File: config.mk
export PLATFORM = ihp-sg13g2
export DESIGN_NAME = serial_receive
export DESIGN_NICKNAME = d
export VERILOG_FILES = /design/src/rtl/serial_receive.sv
export SDC_FILE = /design/constraint.sdc
export NUM_CORES = 1
export LEC_CHECK = 0
export ABC_AREA = 1
export BUFFER_PORTS_ARGS = -buffer_cell sg13g2_buf_2
export CORE_MARGIN = 24
export CORE_UTILIZATION = 64
export DETAILED_ROUTE_END_ITERATION = 8
export GPL_TIMING_DRIVEN = 0
export PLACE_DENSITY = 0.87
export SYNTH_ARGS = -nofsm -noshare
export SYNTH_HDL_FRONTEND = slang
export SYNTH_SLANG_ARGS = --single-unit
export TNS_END_PERCENT = 100
File: constraint.sdc
create_clock -name CLK_100_I -period 2.4 [get_ports CLK_100_I]
set_clock_uncertainty 0.05 [all_clocks]
set_input_delay 0.48 -clock CLK_100_I [delete_from_list [all_inputs] [get_ports CLK_100_I]]
set_output_delay 0.48 -clock CLK_100_I [all_outputs]
set_load 0.01 [all_outputs]
File: src/rtl/serial_receive.sv
// 8N1 UART receiver: 2-flop synchronizer, midpoint sampling, one-cycle ready and
// framing-error pulses, and a break state so a held-low line reports one error.
module serial_receive #(
  parameter int unsigned BIT_CLKS  = 10416,
  parameter int unsigned HALF_CLKS = 5208
) (
  input  logic       CLK_100_I,
  input  logic       RSTN_I,
  input  logic       SERIAL_I,
  output logic [7:0] BYTE_O,
  output logic       RDY_O,
  output logic       FRAME_ERR_O,
  output logic       BUSY_O
);

  localparam logic [13:0] BitLast  = 14'(BIT_CLKS - 1);
  localparam logic [13:0] HalfLast = 14'(HALF_CLKS - 1);

  typedef enum logic [2:0] {StIdle, StStart, StData, StStop, StBreak} state_e;

  state_e      state_q, state_d;
  logic [13:0] cnt_q, cnt_d;
  logic [2:0]  idx_q, idx_d;
  logic [7:0]  shift_q, shift_d;
  logic [7:0]  byte_q, byte_d;
  logic        rdy_q, rdy_d;
  logic        ferr_q, ferr_d;
  logic        sync_q, rx_q;

  always_ff @(posedge CLK_100_I) begin
    if (!RSTN_I) begin
      state_q <= StIdle;
      cnt_q   <= '0;
      idx_q   <= '0;
      shift_q <= '0;
      byte_q  <= '0;
      rdy_q   <= 1'b0;
      ferr_q  <= 1'b0;
      sync_q  <= 1'b1;
      rx_q    <= 1'b1;
    end else begin
      state_q <= state_d;
      cnt_q   <= cnt_d;
      idx_q   <= idx_d;
      shift_q <= shift_d;
      byte_q  <= byte_d;
      rdy_q   <= rdy_d;
      ferr_q  <= ferr_d;
      sync_q  <= SERIAL_I;
      rx_q    <= sync_q;
    end
  end

  always_comb begin
    state_d = state_q;
    cnt_d   = cnt_q;
    idx_d   = idx_q;
    shift_d = shift_q;
    byte_d  = byte_q;
    rdy_d   = 1'b0;
    ferr_d  = 1'b0;

    unique case (state_q)
      StIdle: begin
        if (!rx_q) begin
          state_d = StStart;
          cnt_d   = '0;
        end
      end
      StStart: begin
        if (cnt_q == HalfLast) begin
          cnt_d = '0;
          idx_d = '0;
          // A start bit that is gone by its midpoint was a glitch.
          state_d = rx_q ? StIdle : StData;
        end else begin
          cnt_d = cnt_q + 14'd1;
        end
      end
      StData: begin
        if (cnt_q == BitLast) begin
          cnt_d   = '0;
          shift_d = {rx_q, shift_q[7:1]};
          if (idx_q == 3'd7) state_d = StStop;
          else               idx_d   = idx_q + 3'd1;
        end else begin
          cnt_d = cnt_q + 14'd1;
        end
      end
      StStop: begin
        if (cnt_q == BitLast) begin
          cnt_d = '0;
          if (rx_q) begin
            byte_d  = shift_q;
            rdy_d   = 1'b1;
            state_d = StIdle;
          end else begin
            ferr_d  = 1'b1;
            state_d = StBreak;
          end
        end else begin
          cnt_d = cnt_q + 14'd1;
        end
      end
      StBreak: begin
        if (rx_q) state_d = StIdle;
      end
      default: state_d = StIdle;
    endcase
  end

  assign BYTE_O      = byte_q;
  assign RDY_O       = rdy_q;
  assign FRAME_ERR_O = ferr_q;
  assign BUSY_O      = (state_q != StIdle);

endmodule

## Word-level counts from Yosys, hierarchy flattened

Index checks and enable logic that the tools add are counted.

| word-level totals | value |
|---|---|
| input port bits | 3 |
| word-level logic and storage cells | 55 |
| output and inout port bits | 11 |
| bits in registers | 40 |

| operators by class | value |
|---|---|
| equal/unequal tests | 14 |
| multiplexer cells | 19 |
| $add $sub $neg | 2 |
| reductions and logical operators | 11 |

Operators with widths:

| kind | number |
|---|---|
| 2-to-1 mux 14 bit | 3 |
| case mux 14 bit (3 select lines) | 1 |
| 2-to-1 mux 3 bit | 10 |
| case mux 3 bit (5 select lines) | 1 |
| adder 14 x 1 -> 14 bit, second input constant | 1 |
| == test 14 x 13 -> 1 bit, second input constant | 1 |
| == test 14 bit, second input constant | 1 |
| inequality test 2 bit, second input constant | 7 |
| == test 3 x 2 -> 1 bit, second input constant | 2 |
| == test 3 bit, second input constant | 2 |
| case mux 3 bit (2 select lines) | 1 |
| AND reduction 3 bit | 2 |
| AND reduction 6 bit | 1 |
| nonzero test 3 bit | 2 |
| AND reduction 2 bit | 2 |
| AND reduction 4 bit | 1 |
| adder 3 x 1 -> 3 bit, second input constant | 1 |
| == test 3 x 1 -> 1 bit, second input constant | 1 |
| logical NOT 3 bit | 1 |
| 2-to-1 mux 1 bit | 2 |
| 2-to-1 mux 2 bit | 1 |
| nonzero test 2 bit | 1 |
| OR reduction 2 bit | 1 |

## Depth between registers and ports, before layout

Gate-level depths: netlist (run 1).

| depth | value |
|---|---|
| depth in word-level cells | 4 |
| mapped depth | 11 |
| mapped depth without buffers | 11 |

## Worst setup path after synthesis (run 1)

No wires, ideal clock.

| timing path | value |
|---|---|
| kind | input to register |
| start | input port RSTN_I |
| end | register byte_q[0], in the netlist BYTE_O[0] |
| data arrival time | 0.949 ns |
| cell stages on the path | 4 |
| required time | 2.220 ns |
| buffers on the path | 2 |
| setup time | 0.130 ns |
| path slack | 1.271 ns |
| cell sequence | buf_1 inv_1 buf_1 nor3_1 |

RTL lines:

| what | line | RTL |
|---|---|---|
| start, declared | 8 | `input logic RSTN_I,` |
| end signal, assigned | 46 | `byte_q <= byte_d;` |
| end, declared | 25 | `logic [7:0] byte_q, byte_d;` |

No word-level cell between the ends.

## Final worst setup path (run 1)

| timing path | value |
|---|---|
| start | register cnt_q[11] |
| end | register shift_q[6] |

| between the ends | value |
|---|---|
| word-level cells in the longest chain between the ends | 2 |

Ends and longest elaborated chain:

| what | line | RTL |
|---|---|---|
| start, declared | 22 | `logic [13:0] cnt_q, cnt_d;` |
| start signal, assigned | 43 | `cnt_q <= cnt_d;` |
| == test 14 bit | 81 | `if (cnt_q == BitLast) begin` |
| AND reduction 2 bit (no source line) | n/a |  |
| end signal, assigned | 45 | `shift_q <= shift_d;` |
| end, declared | 24 | `logic [7:0] shift_q, shift_d;` |

No other way between the ends.
A chain may end at the register's enable or synchronous reset.

==> results of run 1 <==
## per-layer routing
layer | up-vias | wire (µm) | GRT usage
Metal1 | 950 | - | -
Metal2 | 740 | 3130 | 0.148
Metal3 | 39 | 2690 | 0.0909
Metal4 | 2 | 239 | 0.00237
Metal5 | - | 28 | 0
## per-stage QoR
step / total power (µW) / std cells / util / setup WS, ns
5_1_grt: 1560 / 320 / 0.786 / 0.733
6_report: 1480 / 320 / 0.786 / 0.861
4_1_cts: 1490 / 320 / 0.786 / 0.867
3_3_place_gp: 1210 / 308 / 0.759 / 1.04
2_1_floorplan: 1150 / 296 / - / 1.27
3_5_place_dp: 1220 / 311 / 0.763 / 0.890
## Yosys cell counts, types with 2 or more instances
cell / number / share of area
nor2_1: 42 / 0.081
dfrbpq_1: 40 / 0.52
inv_1: 33 / 0.048
nand2_1: 30 / 0.058
a21oi_1: 23 / 0.055
nor3_1: 22 / 0.053
nand3_1: 15 / 0.036
o21ai_1: 11 / 0.026
nor2b_1: 6 / 0.014
nor2_2: 5 / 0.014
nand4_1: 4 / 0.012
inv_2: 3 / 0.0058
nand2_2: 3 / 0.0087
nand2b_1: 3 / 0.0072
nor3_2: 3 / 0.013
xnor2_1: 3 / 0.012
a21oi_2: 2 / 0.0077
buf_1: 2 / 0.0039
## worst max-delay path: stages (launching register included)
cell	delay, ns
dfrbpq_1	0.27
nand2_2	0.06
inv_1	0.04
nand2_1	0.06
nor2_2	0.07
nand3_1	0.16
nor2_2	0.24
buf_8	0.13
buf_1	0.17
o21ai_1	0.11
a21oi_2	0.06
## cell type report
type / instances / area (µm²) / area share
Sequential cell: 40 / 1960 / 0.455
Multi-Input combinational cell: 175 / 1530 / 0.356
Tie cell: 40 / 290 / 0.0673
Inverter: 37 / 212 / 0.0492
Clock buffer: 9 / 131 / 0.0303
Timing Repair Buffer: 15 / 131 / 0.0303
Buffer: 4 / 52.6 / 0.0122
## registers in the layout (all words and copies together) (netlist names)
signal       flops
cnt_q           14
BYTE_O           8
shift_q          8
idx_q            3
state_q          3
FRAME_ERR_O      1
RDY_O            1
rx_q             1
sync_q           1
## placed cells by master (no fill, tap or decap), types with 3 or more instances in the layout
master | synthesis | layout
nor2_2 | 5 | 5
buf_2 | 0 | 12
a21oi_1 | 23 | 23
inv_2 | 3 | 3
nand2_1 | 30 | 30
nand4_1 | 4 | 4
xnor2_1 | 3 | 3
nor2_1 | 42 | 42
tiehi | 1 | 40
o21ai_1 | 11 | 11
buf_1 | 2 | 5
nand3_1 | 15 | 15
nor2b_1 | 6 | 6
buf_4 | 1 | 10
nor3_2 | 3 | 3
nand2_2 | 3 | 3
dfrbpq_1 | 40 | 40
inv_1 | 33 | 33
nand2b_1 | 3 | 3
nor3_1 | 22 | 22
## logic make-up (layout without fill, tap and decap cells)
group / after synthesis / after routing / share of synthesized area
AO/OA/AOI/OAI: 36 / 36 / 0.0896
XOR/XNOR: 3 / 3 / 0.0116
buffers and inverters: 41 / 65 / 0.0703
flip-flops: 40 / 40 / 0.520
other: 1 / 40 / 0.00193
AND/OR/NAND/NOR: 136 / 136 / 0.306
## how the worst min path moves through the flow
| stage | end | slack, ns | cells after the start |
|---|---|---|---|
| after detailed placement | rx_q | 0.22 | 1 |
| final | rx_q | 0.22 | 1 |
| after CTS | rx_q | 0.23 | 1 |
| after global placement | rx_q | 0.21 | 1 |
| after global routing | rx_q | 0.24 | 1 |
| after floorplan | rx_q | 0.20 | 1 |
## power by group through the flow
stage	registers, µW	logic (µW)	clock network (µW)
CTS	953	254	279
floorplan	961	193	0
global route	955	295	309
detailed placement	964	252	0
global placement	963	247	0
finish	954	258	271
==> run_results.csv, run 1 <==
group,metric,value,unit
outcome,status,"finished, final reports clean",
pwr,p_comb_frac,0.174,
worst_setup_path,endpoint,"shift_q[6]",
floorplanning,fp.dieH,125,µm
worst_setup_path,crit_arrival,1.59,ns
global_routing,grt_max_degree,9,
floorplanning,core,0.00548,mm²
cells_and_area,area_growth,14.5,%
floorplanning,pin_count,14,
floorplanning,dieWidth,125,µm
cells_and_area,antenna_cells,0,
pwr,ir_drop,0.00368,V
min_path,hold_path.class,"reg -> reg",
floorplanning,dieArea,0.0156,mm²
route,drc_errors,0,
global_routing,antenna_found_initial,0,
floorplanning,rows,19,
clocking,clkLatencyLatePin,0.22,ns
timing,drv_fanout,0,
clocking,cts_hold_buf,0,
timing,finalCritPeriodShare,0.641,
worst_setup_path,rrSetupSlack,0.86,ns
placement,hpwl,4.86,mm
pwr,sequentialPowerShare,0.643,
job,drv_cap,0,
pwr,intPower,1150,µW
global_routing,overflow,0,
timing,setup_violations,0,
synth,synth_area,0.00377,mm²
clocking,cts.path.max_buffers,2,
clocking,cts-root-buf,"buf_4",
route,antenna_left,0,
placement,port_buffers,12,
timing,finalSetupTns,0,ns
timing,fin_crit,1.54,ns
cells_and_area,fillers,243,
timing,max-slew-margin-rel,0.888,
pwr,p_per_area,344,mW/mm²
synth,synth-seq-cells,40,
timing,max_freq,650,MHz
worst_setup_path,critPathLaunch,"cnt_q[11]",
synth,ys_seq_area_frac,0.520,
clocking,cts_tree,"built",
worst_setup_path,endpoint_kind,"flop",
pwr,pwr-share-clk,0.183,
clocking,htreeDepth,3,
cells_and_area,design_area,0.00431,mm²
worst_setup_path,ff2ff_path_depth,10,
route,drtPass1Iterations,4,
route,wl,6.10,mm
clocking,cts_setup_buffers,0,
worst_setup_path,timing.rr.end,"shift_q[6]",
timing,whs,0.223,ns
synth,synth_area_per_cell,14.7,µm²
timing,worst_pin_slew,0.281,ns
worst_setup_path,rr_startpoint,"cnt_q[11]",
worst_setup_path,start_kind,"flop",
global_routing,first_global_vias,1732,
floorplanning,start_util,0.687,
route,via_per_inst,5.41,
synth,ys_warn_count,1,
route,vias,1731,
placement,gp_congestion,0.471,
clocking,numCtsBuffers,9,
synth,syn_inst,257,
timing,finalHoldViolations,0,
cells_and_area,final_nets,325,
pwr,p_switching,330,µW
route,wl_per_cell,19.1,µm
timing,slew_violations,0,
pwr,switching_share,0.222,
synth,synth_flop_cell,"dfrbpq_1",
clocking,cts.sink_count,40,
worst_setup_path,required,2.45,ns
placement,placed_cell_area,0.00418,mm²
floorplanning,taps,0,
synth,ys_types,25,
worst_setup_path,critPathMaxFanout,8,
cells_and_area,drive_gt1_frac,0.125,
timing,grt_setup_unrepaired,"false",
min_path,worstHoldStart,"sync_q",
clocking,cts_resized,0,
worst_setup_path,path_class,"reg -> reg",
route,drt_iter0_markers,88,
pwr,p_leak,0.0909,µW
global_routing,groute.usage.overall,0.0587,
clocking,cts.clk_slew.worst_paths,0.04,ns
global_routing,grt_pass1_wl,10.2,mm
No activity file was read; power rests on OpenSTA's default activity.
==> run 2, diff against run 1 <==
--- a/config.mk
+++ b/config.mk
@@ -5,13 +5,13 @@
 export SDC_FILE = /design/constraint.sdc
 export NUM_CORES = 1
 export LEC_CHECK = 0
-export ABC_AREA = 1
+export ABC_AREA = 0
 export BUFFER_PORTS_ARGS = -buffer_cell sg13g2_buf_2
 export CORE_MARGIN = 24
-export CORE_UTILIZATION = 64
+export CORE_UTILIZATION = 59
 export DETAILED_ROUTE_END_ITERATION = 8
 export GPL_TIMING_DRIVEN = 0
-export PLACE_DENSITY = 0.87
+export PLACE_DENSITY = 0.81
 export SYNTH_ARGS = -nofsm -noshare
 export SYNTH_HDL_FRONTEND = slang
 export SYNTH_SLANG_ARGS = --single-unit
==> constraint.sdc (replaced) <==
create_clock -name CLK_100_I -period 1.6 [get_ports CLK_100_I]
set_clock_uncertainty 0.05 [all_clocks]
set_input_delay 0.32 -clock CLK_100_I [delete_from_list [all_inputs] [get_ports CLK_100_I]]
set_output_delay 0.32 -clock CLK_100_I [all_outputs]
set_load 0.01 [all_outputs]
==> run 2 against run 1 <==
  * Fmax is 3.7% higher
  * Core utilization is 5.8 points lower
  * First-iteration DRC count is 42% higher
  * Non-clock buffer count is 14 higher
  * Clock-buffer cell count stayed put
  * Critical path depth is 1 lower
  * Register-to-register slack worse by 0.74 ns
  * Total power is 24% higher
  * Cell count is 9.7% lower
  * Die area is 4.6% higher
  * Critical endpoint is now shift_q[2]
==> run_results.csv, run 2 <==
group,metric,value,unit
pwr,pwr-share-clk,0.225,
global_routing,antenna_found_initial,0,
route,antenna_left,0,
floorplanning,rows,20,
worst_setup_path,crit_arrival,1.52,ns
timing,setup_violations,0,
worst_setup_path,crit_buf_inv,4,
pwr,switching_share,0.140,
placement,dpl_worst_slack,-0.227,ns
clocking,numCtsBuffers,9,
floorplanning,dieWidth,128,µm
min_path,hold_path.class,"in -> reg",
route,wl,5.85,mm
floorplanning,core,0.00599,mm²
route,drc_errors,0,
synth,ys_warn_count,1,
global_routing,first_global_vias,1632,
floorplanning,dieArea,0.0163,mm²
worst_setup_path,max_stage_delay,0.22,ns
route,drt_iter0_markers,125,
worst_setup_path,critPathMaxFanout,8,
synth,synth_area_leader_cell,"dfrbpq_1",
synth,synth_top_area_frac,0.525,
cells_and_area,area_growth,16.8,%
cells_and_area,top_register,"cnt_q",
cells_and_area,final_nets,294,
synth,ys_types,31,
pwr,p_comb_frac,0.034,
clocking,cts.clk_slew.worst_paths,0.04,ns
floorplanning,start_util,0.624,
placement,place_inst,277,
cells_and_area,final_common_cell,"tiehi",
placement,hpwl,4.33,mm
timing,drv_fanout,0,
placement,gp_congestion,0.502,
placement,port_buffers,12,
route,vias,1635,
timing,finalCritPeriodShare,0.927,
synth,synth_area,0.00374,mm²
synth,syn_inst,218,
pwr,ir_drop,0.00339,V
synth,synth-seq-cells,40,
timing,worst_pin_slew,0.233,ns
floorplanning,fp.dieH,128,µm
cells_and_area,layout_common_cells,"tiehi (40), dfrbpq_1 (38), a21oi_1 (20)",
pwr,p_leak,0.120,µW
cells_and_area,largest_reg_flops,14,
pwr,p_switching,256,µW
global_routing,grt_pass1_wl,9.53,mm
route,wl_per_cell,20.2,µm
timing,finalSetupTns,0,ns
timing,max_freq,674,MHz
clocking,cts.sink_count,40,
job,drv_cap,0,
clocking,clkLatencyLatePin,0.22,ns
synth,synth_area_per_cell,17.1,µm²
timing,fin_ws,0.116,ns
pwr,p_per_area,420,mW/mm²
pwr,sequentialPowerShare,0.741,
cells_and_area,stdcell_count,289,
pwr,power,1830,µW
synth,yosys-top-cells-count,"dfrbpq_1 (40), a21oi_1 (21), nand2_1 (17), nor2_1 (17), nand2b_1 (15)",
cells_and_area,antenna_cells,0,
floorplanning,pin_count,14,
worst_setup_path,path_class,"reg -> reg",
cells_and_area,multi_input_area,0.00159,mm²
synth,yosysMostFrequentCell,"dfrbpq_1",
clocking,cts-root-buf,"buf_4",
worst_setup_path,endpoint_kind,"flop",
cells_and_area,drive_gt1_frac,0.121,
cells_and_area,fillers,278,
global_routing,grt_max_degree,9,
global_routing,overflow,0,
timing,fin_crit,1.48,ns
floorplanning,taps,0,
placement,placed_cell_area,0.00419,mm²
worst_setup_path,start_kind,"flop",
clocking,cts_hold_buf,0,
timing,slew_violations,0,
route,drtPass1Iterations,4,
cells_and_area,design_area,0.00436,mm²
worst_setup_path,cp_cell_sequence,"nand4_1 > nor4_2 > and3_1 > buf_8 > buf_4 > buf_16 > buf_2 > nand2_1 > a21oi_1",
outcome,status,"finished, final reports clean",
pwr,intPower,1580,µW
timing,max-slew-margin-rel,0.907,
timing,grt_setup_unrepaired,"false",
route,via_per_inst,5.66,
worst_setup_path,path_delay_family,"simple AND/OR/NAND/NOR gates",
clocking,cts_tree,"built",
clocking,htreeDepth,3,
synth,synth_flop_cell,"dfrbpq_1",
cells_and_area,register_area,0.00196,mm²
global_routing,groute.usage.overall,0.0528,
worst_setup_path,cpMaxStageDelayCell,"dfrbpq_1",
timing,finalHoldViolations,0,
synth,synth_area_leaders,"dfrbpq_1 (52%), a21oi_1 (5.1%), mux2_1 (4.4%), nand2b_1 (3.6%), nand2_1 (3.3%)",
worst_setup_path,required,1.64,ns
clocking,cts.path.max_buffers,2,
synth,ys_seq_area_frac,0.525,
[run 2: cell types whose count changed after synthesis, moves of 5 or more]
cell / before / now
nand2b_1: 3 / 15
and2_1: 1 / 11
xor2_1: 0 / 6
nor2_1: 42 / 17
inv_1: 33 / 10
nor3_1: 22 / 4
nor4_1: 0 / 5
mux2_1: 0 / 9
nand2_1: 30 / 17
o21ai_1: 11 / 6
[run 2: power groups by stage]
stage                     Clock, µW  Combinational, µW  Sequential (µW)
after global routing            464               70.8             1360
after floorplan                   0               41.4             1370
after global placement            0               53.4             1370
final                           412               62.5             1360
after detailed placement          0               57.3             1370
after CTS                       427               57.5             1360
[run 2: path summary, 6_finish.rpt]
check,start,to,slack [ns],cells after the start
worst min-delay path,SERIAL_I,sync_q,0.21,2
worst min register to register,sync_q,rx_q,0.22,1
worst max register to register,cnt_q[2],shift_q[2],0.12,9
worst max-delay path,cnt_q[2],shift_q[2],0.12,9
[run 2: metrics by stage]
step                       util  hold WS, ns
after floorplan               -        0.203
after global placement    0.689        0.204
after detailed placement  0.699        0.215
after CTS                 0.724        0.200
after global routing      0.729        0.194
final                     0.729        0.208
[run 2: cell families after synthesis]
| kind of cell | share of synthesized area |
|---|---|
| AND/OR/NAND/NOR | 0.261 |
| AO/OA/AOI/OAI | 0.0787 |
| buffers and inverters | 0.0510 |
| flip-flops | 0.525 |
| multiplexers | 0.0437 |
| XOR/XNOR | 0.0389 |
| other | 0.00194 |
[run 2: layer usage]
metal | vias to the layer above | wire, µm | global-route usage
Metal1 | 879 | - | -
Metal2 | 687 | 2890 | 0.131
Metal3 | 64 | 2620 | 0.0841
Metal4 | 5 | 289 | 0.00145
Metal5 | - | 53 | 0
[run 2: layout make-up]
cell class                      instances  area share
Inverter                               10      0.0125
Clock buffer                            9      0.0299
Multi-Input combinational cell        157       0.364
Sequential cell                        40       0.450
Timing Repair Buffer                   23      0.0462
Buffer                                 10      0.0312
Tie cell                               40      0.0665
[run 2: repair_timing]
| action | CTS | global route |
|---|---|---|
| resized for setup | 1 | 7 |
| gates cloned | 0 | 0 |
| setup buffers | 2 | 1 |
| setup endpoints to repair | 10 | 16 |
| endpoints found under the hold margin | 0 | 0 |
| pin swaps | 1 | 4 |
==> run 3, diff against run 2 <==
--- a/config.mk
+++ b/config.mk
@@ -7,6 +7,7 @@
 export LEC_CHECK = 0
 export ABC_AREA = 0
 export BUFFER_PORTS_ARGS = -buffer_cell sg13g2_buf_2
+export CORE_ASPECT_RATIO = 1.25
 export CORE_MARGIN = 24
 export CORE_UTILIZATION = 59
 export DETAILED_ROUTE_END_ITERATION = 8
==> run 3 against run 2 <==
  * Clock power rose by 1%
  * Flip-flop and latch count did not move
  * First-iteration DRC count rose by 30%
  * Hold slack got worse by 0.0012 ns
  * Fmax fell by 0.43%
  * Non-clock buffer count rose by 1
  * Via count rose by 2.8%
  * Global-route usage rose by 0.083 points
  * Wire length rose by 2.7%
  * Clock-buffer cell count did not move
  * Sequential power barely moved
  * Critical path type unchanged
  * Largest cell class unchanged
==> run_results.csv, run 3 (synthesis results as in run 2) <==
group,metric,value,unit
route,metal2Wirelength,3.20,mm
floorplanning,start_util,0.632,
route,drtPass1Iterations,4,
pwr,p_switching,259,µW
min_path,hold_path.class,"in -> reg",
floorplanning,rows,22,
floorplanning,fp.dieH,137,µm
cells_and_area,layout_common_cells,"tiehi (40), dfrbpq_1 (36), a21oi_1 (19)",
timing,setup_violations,0,
timing,finalSetupTns,0,ns
placement,gp_congestion,0.480,
timing,finalCritPeriodShare,0.931,
worst_setup_path,critPathLaunch,"cnt_q[8]",
route,metal3WireLength,2.44,mm
worst_setup_path,rr_startpoint,"cnt_q[8]",
timing,drv_fanout,0,
route,wl,6.01,mm
floorplanning,dieArea,0.0163,mm²
global_routing,grt_max_degree,9,
timing,max-slew-margin-rel,0.903,
timing,slew_violations,0,
clocking,clkLatencyLatePin,0.22,ns
timing,worst_pin_slew,0.243,ns
worst_setup_path,crit_arrival,1.53,ns
worst_setup_path,critPathMaxFanout,8,
worst_setup_path,required,1.64,ns
clocking,numCtsBuffers,9,
min_path,worstHoldStart,"SERIAL_I",
timing,finalHoldViolations,0,
clocking,cts-root-buf,"buf_4",
pwr,sequentialPowerShare,0.740,
pwr,p_per_area,419,mW/mm²
timing,max_freq,671,MHz
route,drt_iter0_markers,162,
floorplanning,pin_count,14,
cells_and_area,drive_gt1_frac,0.138,
route,wl_metal4,375,µm
placement,hpwl,4.49,mm
global_routing,first_global_vias,1651,
floorplanning,dieWidth,119,µm
job,drv_cap,0,
route,vias,1680,
cells_and_area,area_growth,17.5,%
cells_and_area,final_nets,295,
worst_setup_path,endpoint_kind,"flop",
pwr,pwr-share-clk,0.226,
pwr,ir_drop,0.00554,V
cells_and_area,final_common_cell,"tiehi",
pwr,switching_share,0.141,
global_routing,groute.usage.overall,0.0536,
cells_and_area,antenna_cells,0,
pwr,intPower,1580,µW
pwr,p_leak,0.115,µW
route,drc_errors,0,
clocking,cts_tree,"built",
cells_and_area,top_register,"cnt_q",
global_routing,grt_pass1_wl,9.85,mm
outcome,status,"finished, final reports clean",
timing,whs,0.206,ns
route,via_per_inst,5.79,
worst_setup_path,path_class,"reg -> reg",
clocking,cts.path.max_buffers,2,
global_routing,overflow,0,
clocking,htreeDepth,3,
clocking,cts.clk_slew.worst_paths,0.04,ns
worst_setup_path,start_kind,"flop",
floorplanning,taps,0,
clocking,cts.sink_count,40,
placement,port_buffers,12,
route,wl_per_cell,20.7,µm
timing,fin_crit,1.49,ns
global_routing,antenna_found_initial,0,
pwr,p_comb_frac,0.034,
route,antenna_left,0,
cells_and_area,largest_reg_flops,14,
floorplanning,core,0.00591,mm²
-- run 3: changes by cell type in the layout (fill, tap and decap cells not counted), sizes merged --
cell,before,now
buf,42,43
-- run 3: cell type report --
type	instances	area (µm²)
Buffer	10	136
Tie cell	40	290
Sequential cell	40	1970
Timing Repair Buffer	24	216
Multi-Input combinational cell	157	1600
Fill cell	271	1520
Inverter	10	54.4
Clock buffer	9	131
-- run 3: worst max-delay path: stages (launching register included) --
cell      delay [ns]
dfrbpq_1        0.22
nor2_1          0.13
and4_1          0.25
and3_1          0.17
buf_8           0.08
buf_4           0.11
buf_16          0.08
buf_4           0.11
nand2_1         0.07
a21oi_1         0.09
-- run 3: worst paths after layout --
path                                    to  slack (ns)  cells after the start
worst max register to register  shift_q[0]        0.11                      9
worst max-delay path            shift_q[0]        0.11                      9
worst min register to register        rx_q        0.22                      1
worst min-delay path                sync_q        0.21                      2
-- run 3: power groups by stage --
stage,Sequential (µW),Combinational (µW),Clock [µW]
after floorplan,1370,41.4,0
final,1360,62.3,416
after detailed placement,1370,56.8,0
after global placement,1370,53.1,0
after global routing,1360,70.5,473
after CTS,1360,57.3,431
-- run 3: layer usage --
| layer | part of all wire | GRT usage | vias to the layer above |
|---|---|---|---|
| Metal1 | - | - | 879 |
| Metal2 | 0.53 | 0.137 | 730 |
| Metal3 | 0.41 | 0.0796 | 71 |
| Metal4 | 0.062 | 0.00334 | 0 |
| Metal5 | 0 | 0 | - |
-- run 3: what timing repair did --
| item | 4_1_cts | 5_1_grt |
|---|---|---|
| endpoints found under the setup margin | 10 | 15 |
| pin swaps | 2 | 4 |
| resized for setup | 3 | 11 |
| setup buffers | 2 | 2 |
| hold buffers | 0 | 0 |
-- run 3: stage by stage --
step           instance area, µm²  worst slack [ns]  total power [µW]  cells  utilization
3_3_place_gp                 4130             0.106              1430    269        0.699
6_report                     4390             0.110              1840    290        0.743
5_1_grt                      4390           -0.0137              1900    290        0.743
2_1_floorplan                4020             0.326              1410    257            -
3_5_place_dp                 4190            -0.299              1430    277        0.709
4_1_cts                      4340           0.00711              1850    288        0.734
